===== config.mk =====
export PLATFORM = asap7
export DESIGN_NAME = key_event_encoder
export DESIGN_NICKNAME = d
export VERILOG_FILES = /design/src/rtl/panel_pkg.sv /design/src/rtl/key_debounce.sv /design/src/rtl/key_event_encoder.sv
export SDC_FILE = /design/constraint.sdc
export NUM_CORES = 1
export LEC_CHECK = 0
export ABC_AREA = 1
export BUFFER_PORTS_ARGS = -buffer_cell BUFx4_ASAP7_75t_R
export CAP_MARGIN = 20
export CORE_MARGIN = 2.5
export CORE_UTILIZATION = 25
export CORNER = WC
export CTS_BUF_LIST = BUFx2_ASAP7_75t_R
export CTS_CLUSTER_DIAMETER = 20
export DETAILED_ROUTE_END_ITERATION = 12
export SKIP_CTS_REPAIR_TIMING = 1
export SYNTH_ARGS = -nofsm -noshare
export SYNTH_HDL_FRONTEND = slang
export SYNTH_SLANG_ARGS = --single-unit

===== constraint.sdc =====
# times in ps, capacitances in fF
create_clock -name CLOCK_50 -period 720 [get_ports CLOCK_50]
set_input_delay 36 -clock CLOCK_50 [delete_from_list [all_inputs] [get_ports CLOCK_50]]
set_output_delay 36 -clock CLOCK_50 [all_outputs]
set_load 3 [all_outputs]

===== src/rtl/panel_pkg.sv =====
// Shared types for the push-button input panel: key count and the event record
// carried through the event FIFO.
package panel_pkg;

    localparam int NKEYS = 4;

    typedef struct packed {
        logic       press;
        logic [1:0] key;
    } key_event_t;

endpackage


===== src/rtl/key_debounce.sv =====
// One push-button channel: two-flop synchroniser, polarity invert, hold-time
// debounce counter, debounced level and a pending-event flag.
module key_debounce #(
    parameter int DEBOUNCE_CYCLES = 500000
) (
    input  logic clk,
    input  logic rst,
    input  logic key_n,
    input  logic inv,
    input  logic pending_clr,
    output logic state,
    output logic pending
);

    localparam int CW = $clog2(DEBOUNCE_CYCLES);

    logic [1:0]    sync_q, sync_d;
    logic [CW-1:0] cnt_q, cnt_d;
    logic          state_q, state_d;
    logic          pending_q, pending_d;
    logic          sync_raw;

    // INV is quasi-static, so it is applied after the synchroniser rather than through it.
    assign sync_raw = ~(sync_q[1] ^ inv);

    always_comb begin
        sync_d    = {sync_q[0], key_n};
        cnt_d     = '0;
        state_d   = state_q;
        pending_d = pending_clr ? 1'b0 : pending_q;
        if (sync_raw != state_q) begin
            if (cnt_q == CW'(DEBOUNCE_CYCLES - 1)) begin
                state_d   = sync_raw;
                pending_d = 1'b1;
            end else begin
                cnt_d = cnt_q + 1'b1;
            end
        end
    end

    // NOTE: sequential state uses non-blocking assignments so every flop samples pre-edge values.
    always_ff @(posedge clk) begin
        if (rst) begin
            sync_q    <= 2'b11;
            cnt_q     <= '0;
            state_q   <= 1'b0;
            pending_q <= 1'b0;
        end else begin
            sync_q    <= sync_d;
            cnt_q     <= cnt_d;
            state_q   <= state_d;
            pending_q <= pending_d;
        end
    end

    assign state   = state_q;
    assign pending = pending_q;

endmodule


===== src/rtl/key_event_encoder.sv =====
// Debounces four active-low push-buttons and turns each accepted level change
// into a press/release event delivered through a fall-through FIFO (valid/ready).
module key_event_encoder
    import panel_pkg::*;
#(
    parameter int DEBOUNCE_CYCLES = 500000,
    parameter int FIFO_DEPTH      = 4
) (
    input  logic             CLOCK_50,
    input  logic             RST,
    input  logic [NKEYS-1:0] KEY,
    input  logic             INV,
    output logic             EV_VALID,
    input  logic             EV_READY,
    output logic             EV_PRESS,
    output logic [1:0]       EV_KEY,
    output logic [NKEYS-1:0] KEY_STATE,
    output logic             OVERFLOW
);

    localparam int AW = $clog2(FIFO_DEPTH);

    logic [NKEYS-1:0] pending, pending_clr;
    logic             push_q, push_d;
    key_event_t       push_ev_q, push_ev_d;
    key_event_t       mem_q [FIFO_DEPTH];
    logic [AW-1:0]    wr_ptr_q, wr_ptr_d, rd_ptr_q, rd_ptr_d;
    logic [AW:0]      count_q, count_d;
    logic             overflow_q, overflow_d;
    logic             pop, full, wr_en;
    logic [1:0]       sel_idx;
    key_event_t       head;

    for (genvar g = 0; g < NKEYS; g++) begin : g_key
        key_debounce #(.DEBOUNCE_CYCLES(DEBOUNCE_CYCLES)) u_deb (
            .clk        (CLOCK_50),
            .rst        (RST),
            .key_n      (KEY[g]),
            .inv        (INV),
            .pending_clr(pending_clr[g]),
            .state      (KEY_STATE[g]),
            .pending    (pending[g])
        );
    end

    // Descending scan so the lowest pending index is the one left selected.
    always_comb begin
        push_d      = 1'b0;
        sel_idx     = '0;
        pending_clr = '0;
        for (int i = NKEYS - 1; i >= 0; i--) begin
            if (pending[i]) begin
                push_d  = 1'b1;
                sel_idx = 2'(i);
            end
        end
        if (push_d) pending_clr[sel_idx] = 1'b1;
        push_ev_d = '{press: KEY_STATE[sel_idx], key: sel_idx};
    end

    assign full  = (count_q == (AW + 1)'(FIFO_DEPTH));
    assign pop   = EV_VALID && EV_READY;
    assign wr_en = push_q && (!full || pop);

    always_comb begin
        wr_ptr_d   = wr_en ? wr_ptr_q + 1'b1 : wr_ptr_q;
        rd_ptr_d   = pop ? rd_ptr_q + 1'b1 : rd_ptr_q;
        count_d    = count_q + (AW + 1)'(wr_en) - (AW + 1)'(pop);
        overflow_d = overflow_q || (push_q && full && !pop);
    end

    always_ff @(posedge CLOCK_50) begin
        if (RST) begin
            push_q     <= 1'b0;
            push_ev_q  <= '0;
            wr_ptr_q   <= '0;
            rd_ptr_q   <= '0;
            count_q    <= '0;
            overflow_q <= 1'b0;
        end else begin
            push_q     <= push_d;
            push_ev_q  <= push_ev_d;
            wr_ptr_q   <= wr_ptr_d;
            rd_ptr_q   <= rd_ptr_d;
            count_q    <= count_d;
            overflow_q <= overflow_d;
        end
    end

    // NOTE: storage is not reset; the head is masked by EV_VALID so stale words never reach the outputs.
    always_ff @(posedge CLOCK_50) begin
        if (wr_en) mem_q[wr_ptr_q] <= push_ev_q;
    end

    assign head     = mem_q[rd_ptr_q];
    assign EV_VALID = (count_q != '0);
    assign EV_PRESS = EV_VALID & head.press;
    assign EV_KEY   = EV_VALID ? head.key : 2'b00;
    assign OVERFLOW = overflow_q;

endmodule

==> out/qor.yml, run 1 <==
run_status:
  status: "finished, final reports clean"
worst_setup_path:
  cp_top_family: "compound AO/OA/AOI/OAI gates"
  worstPathRequired_ps: 822
  crit_top_cell: "AOI21x1"
  crit_slowest_cell: "AOI21x1"
  cp_max_fo: 15
  path_buf_inv: 2
  cp-end-kind: "flip-flop"
  cp.arrival_ps: 576
  criticalPathCategory: "flip-flop to flip-flop"
  path_cells: "NOR2x2 > AND2x2 > INVx1 > NOR3x1 > AOI21x1 > INVx2 > AOI21x1"
  startpoint_type: "flip-flop"
  critPathMaxStageDelay_ps: 117
routing:
  via_per_inst: 5.64
  post-route-drc-count: 0
  wl_m4_um: 57
  wl_m3_um: 553
  wl_m2_um: 552
  wl_mm: 1.19
  dr.pass1.iters: 3
  drt_iter0_drc: 86
  antenna_left: 0
  wl_per_cell_um: 1.39
  vias: 4808
yosys:
  ys_dominant_reg_cell: "DFFHQNx1"
  yosys_warnings: 1
  synthArstFlopShare_pct: 0
  synth_seq_area_share_pct: 39.8
  synth.distinct_cells: 30
  synth_area_leader_cell: "DFFHQNx1"
  synthesis.area_um2: 86.4
  synth_comb_area_leader: "simple AND/OR/NAND/NOR gates"
  synth-compound-area-share_pct: 11.3
  synthTopCellsByArea: "DFFHQNx1, NAND2x1, NOR2x1"
  synth_cells: 664
  yosys_register_bits: 118
  synthAdderAreaFrac_pct: 0.236
  syn_nets: 673
  synthXorXnorAreaFrac_pct: 4.72
  yosys.area_share.simple_pct: 37.7
  synth_top_area_share_pct: 39.8
  avgSynthCellArea_um2: 0.130
cts:
  ctsLongestPathBuffers: 2
  htreeDepth: 4
  cts_made_buffers: 17
  cts_tree: "built"
  path_clk_slew_ps: 54
  cts.sinks: 118
  root_buffer: "BUFx2"
  clk_latency_ps: 127
layout:
  register_area_um2: 34.4
  fin_area_um2: 94.6
  antenna_cells: 0
  multi_input_area_um2: 46.7
  nFillCells: 1523
  area_growth_pct: 9.48
  fin_nets: 712
  layout-drive-gt1-share_pct: 24.0
die:
  dieArea_um2: 557
  core_area_um2: 340
  start_util_pct: 25.4
  dieHeight_um: 23.6
  row_count: 68
  ioPinCount: 17
  die_x_um: 23.6
grt:
  grt_pass1_vias: 4598
  overflow: 0
  grt_pass1_wl_mm: 2.02
  globalRouteTotalUtil_pct: 2.72
  grt_max_degree: 20
pwr:
  p_per_area_mw_per_mm2: 3260
  finalPower_uw: 309
  peakVddDrop_mv: 0.999
  p_leak_nw: 1110
timing:
  setup_viol: 0
  maxSlewHeadroom_pct: 21.1
  drv_slew: 0
  fin_skew_ps: 11.2
  rsz0062_at_grt: "false"
  finalCriticalPeriod_ps: 473
  hold_violations: 0
  fmax_ghz: 2.11
  tightest_slew_ps: 253
  setup_tns_ps: 0
  fin_crit_sh_pct: 65.8
place:
  gp_congestion: 0.517
  dpl.hpwl_um: 912
  portBuffers: 16
  placed_area_um2: 90.8
min_path:
  hp-class: "input port to flip-flop"
job:
  maxCapViolCount: 0
## logic make-up (layout without fill, tap and decap cells)
kind of cell,Yosys count,count (layout)
AND/OR/NAND/NOR,322,322
flip-flops,118,118
buffers and inverters,106,158
AO/OA/AOI/OAI,92,92
XOR/XNOR,25,25
adder cells (fa/ha/maj),1,1
## worst min-delay path, delay by kind of cell
| kind | cells | cell delay (ps) |
|---|---|---|
| AO/OA/AOI/OAI | 1 | 22 |
| buffers and inverters | 3 | 105 |
## state kept, by name, indices dropped and copies added (netlist names), 2 cells and up, named ones only
signal,cells
count_q,3
g_key.u_deb.cnt_q,76
g_key.u_deb.pending,4
g_key.u_deb.state,4
g_key.u_deb.sync_q,8
mem_q,12
push_ev_q,3
rd_ptr_q,2
wr_ptr_q,2
## power breakdown
part | internal, mW | leakage [nW] | switching [mW] | total (mW)
Combinational | 0.0247 | 755 | 0.0261 | 0.0516
Sequential | 0.161 | 314 | 0.00527 | 0.166
Clock | 0.0273 | 36.9 | 0.0636 | 0.0910
## per-stage QoR
step	std cells	setup slack, ps	hold slack (ps)	util (%)
3_3_place_gp	802	236	67.8	26.7
3_5_place_dp	802	230	67.7	26.7
4_1_cts	834	238	-61.9	27.4
2_1_floorplan	664	296	49.1	-
5_1_grt	852	216	0.780	27.8
6_report	852	247	9.11	27.8
## layer usage
metal  vias up  share of wire (%)  global-route usage, %
M7           -                  0                      0
M6           0                  0                      0
M5           0                2.0                   1.03
M4          17                4.8                   1.18
M3          83                 47                   5.01
M2        2546                 46                   6.12
M1        2162                  -                      -
## cells in the mapped netlist (12+ instances only)
library cell	number
XOR2x2	13
AND3x4	17
AOI21x1	19
NOR2x1	76
OAI21x1	33
AND2x2	35
DFFHQNx1	118
AND3x1	38
NAND2x1	97
OR3x1	12
AO21x1	30
INVx1	87
## cell usage in the layout (no fill, tap or decap), types with 19 or more instances in the layout
cell type	n
AND2x2	35
AND3x1	38
AO21x1	30
AOI21x1	19
BUFx2	35
DFFHQNx1	118
INVx1	87
NAND2x1	97
NOR2x1	76
OAI21x1	33
## worst paths after layout
path / slack [ps] / to / start / cells past startpoint
max: 247 / g_key[3].u_deb.cnt_q[12] / g_key[3].u_deb.cnt_q[0] / 7
min reg2reg: 57 / g_key[3].u_deb.sync_q[1] / g_key[3].u_deb.sync_q[0] / 1
min: 9 / count_q[0] / RST / 4
max reg2reg: 247 / g_key[3].u_deb.cnt_q[12] / g_key[3].u_deb.cnt_q[0] / 7
## cell type report
cell class | count | area share (%)
Multi-Input combinational cell | 440 | 49.3
Sequential cell | 118 | 36.4
Inverter | 92 | 4.33
Tap cell | 136 | 4.19
Timing Repair Buffer | 34 | 3.11
Clock inverter | 15 | 1.37
Clock buffer | 17 | 1.31
Power figures use the tool's default switching activity.
==> run 2, diff against run 1 <==
==> constraint.sdc (replaced) <==
# times in ps, capacitances in fF
create_clock -name CLOCK_50 -period 390 [get_ports CLOCK_50]
set_input_delay 19.5 -clock CLOCK_50 [delete_from_list [all_inputs] [get_ports CLOCK_50]]
set_output_delay 19.5 -clock CLOCK_50 [all_outputs]
set_load 3 [all_outputs]
==> run 2 against run 1 <==
  * The flow now finishes with violations (negative setup slack)
  * First-iteration DRC count decreased by 22%
  * Sequential cell count unchanged
  * Critical path depth fell by 2
  * Register-to-register slack got worse by 260 ps
  * Die area is the same
  * Clock skew shrank 0.43 ps
  * Sequential power is 84% higher
  * Total power increased by 85%
  * Non-clock buffer count is 63 higher
  * Clock power is 54% higher
  * Worst setup slack lost 280 ps
  * Utilization up 1.6 points
==> out/qor.yml, run 2 (synthesis results as in run 1) <==
worst_setup_path:
  path_cells: "BUFx3 > AO21x1 > AO21x1 > AOI21x1 > BUFx6f"
  cp_top_family: "flip-flops"
  cp.arrival_ps: 399
  critPathMaxStageDelay_ps: 114
  cp_max_fo: 6
  criticalPathCategory: "flip-flop to output pin"
  path_buf_inv: 2
  startpoint_type: "flip-flop"
  worstPathRequired_ps: 371
  crit_top_cell: "AO21x1"
  cp-end-kind: "output pin"
  crit_slowest_cell: "DFFHQNx1"
pwr:
  peakVddDrop_mv: 1.66
  swShare_pct: 28.5
  switchingPower_uw: 163
  internal-power_uw: 408
  seqPwrFrac_pct: 53.6
  p_leak_nw: 1220
  p_per_area_mw_per_mm2: 5720
  clockPowerShare_pct: 24.5
  p_comb_share_pct: 21.9
die:
  ioPinCount: 17
  die_x_um: 23.6
  start_util_pct: 25.4
  core_area_um2: 340
  row_count: 68
  dieArea_um2: 557
  dieHeight_um: 23.6
timing:
  maxSlewHeadroom_pct: 69.7
  finalCriticalPeriod_ps: 418
  drv_slew: 0
  rsz0062_at_grt: "true"
  tightest_slew_ps: 96.9
  setup_tns_ps: -93.4
  fmax_ghz: 2.39
  setup_viol: 4
  hold_violations: 0
  setup_ws_ps: -28.5
  fin_crit_sh_pct: 107
  fin_skew_ps: 10.8
routing:
  via_per_inst: 5.57
  drt_iter0_drc: 67
  wl_per_cell_um: 1.36
  vias: 5078
  dr.pass1.iters: 2
  post-route-drc-count: 0
  antenna_left: 0
  wl_mm: 1.24
grt:
  grt_pass1_vias: 4882
  grt_pass1_wl_mm: 2.14
  overflow: 0
  globalRouteTotalUtil_pct: 2.86
  grt_max_degree: 19
layout:
  final_common_cell: "DFFHQNx1"
  fin_nets: 775
  most-common-layout-cells: "DFFHQNx1, NAND2x1, BUFx2, INVx1, NOR2x1"
  top_regs: "g_key.u_deb.cnt_q (76), mem_q (12), g_key.u_deb.sync_q (8)"
  largest_reg_flops: 76
  layout-drive-gt1-share_pct: 31.5
  area_growth_pct: 15.7
  finalCoreUtilization_pct: 29.4
  top_register: "g_key.u_deb.cnt_q"
  antenna_cells: 0
run_status:
  failed_checks: "negative setup slack"
  status: "finished with violations"
cts:
  cts_tree: "built"
  root_buffer: "BUFx2"
  cts_made_buffers: 17
  htreeDepth: 4
  path_clk_slew_ps: 47
  ctsLongestPathBuffers: 2
  cts.sinks: 118
  clk_latency_ps: 123
job:
  maxCapViolCount: 0
place:
  dpl.hpwl_um: 951
  gp_congestion: 0.505
  portBuffers: 16
min_path:
  hp-class: "input port to flip-flop"
run 2: path summary, 6_finish.rpt:
kind	startpoint	endpoint	slack (ps)	cells after the start
worst max-delay path	flip-flop	EV_KEY[1]	-28	5
worst min-delay path	RST	g_key[3].u_deb.sync_q[1]	14	5
worst max register to register	count_q[2]	count_q[2]	-14	9
worst min register to register	g_key[0].u_deb.sync_q[0]	g_key[0].u_deb.sync_q[1]	64	1
run 2: worst reg2reg max path: cells and delay by family, from the launching register on:
kind            cells  stage delay (ps)
simple gates        5              157
flops               1               99
fa+ha+maj           1               34
xor+xnor            1               51
compound gates      1               30
buf+inv             1               21
run 2: layer usage:
layer,up-vias,wire [um],global-route usage [%]
M7,-,0,0
M6,0,0,0
M5,0,25,0.846
M4,21,53,1.24
M3,85,573,5.22
M2,2689,585,6.69
M1,2283,-,-
run 2: final cells by class:
cell class	instances	area (um^2)
fill	1500	240
timing repair buffer	97	8.05
inverter	92	4.11
clock inverter	9	0.554
sequential	118	34.4
clock buffer	19	1.39
tap	136	3.97
multi-input combinational	440	47.5
run 2: power by group through the flow:
stage                     logic, mW  clock network (mW)  registers (mW)
after floorplan              0.0790                   0           0.318
final                         0.125               0.140           0.306
after CTS                     0.104               0.145           0.306
after detailed placement      0.104                   0           0.318
after global routing          0.132               0.154           0.307
after global placement        0.104                   0           0.318
run 2: through the flow:
stage / worst slack, ps / instances / cell area [um^2] / hold slack (ps) / total power, mW
floorplan: -18.5 / 664 / 86.8 / 32.6 / 0.397
global placement: -11.4 / 850 / 94.6 / 67.5 / 0.422
detailed placement: -12.1 / 850 / 94.6 / 67.8 / 0.422
CTS: -61.3 / 878 / 96.6 / -67.0 / 0.555
global route: -53.3 / 911 / 100 / 2.83 / 0.594
finish: -28.5 / 911 / 100 / 13.7 / 0.572
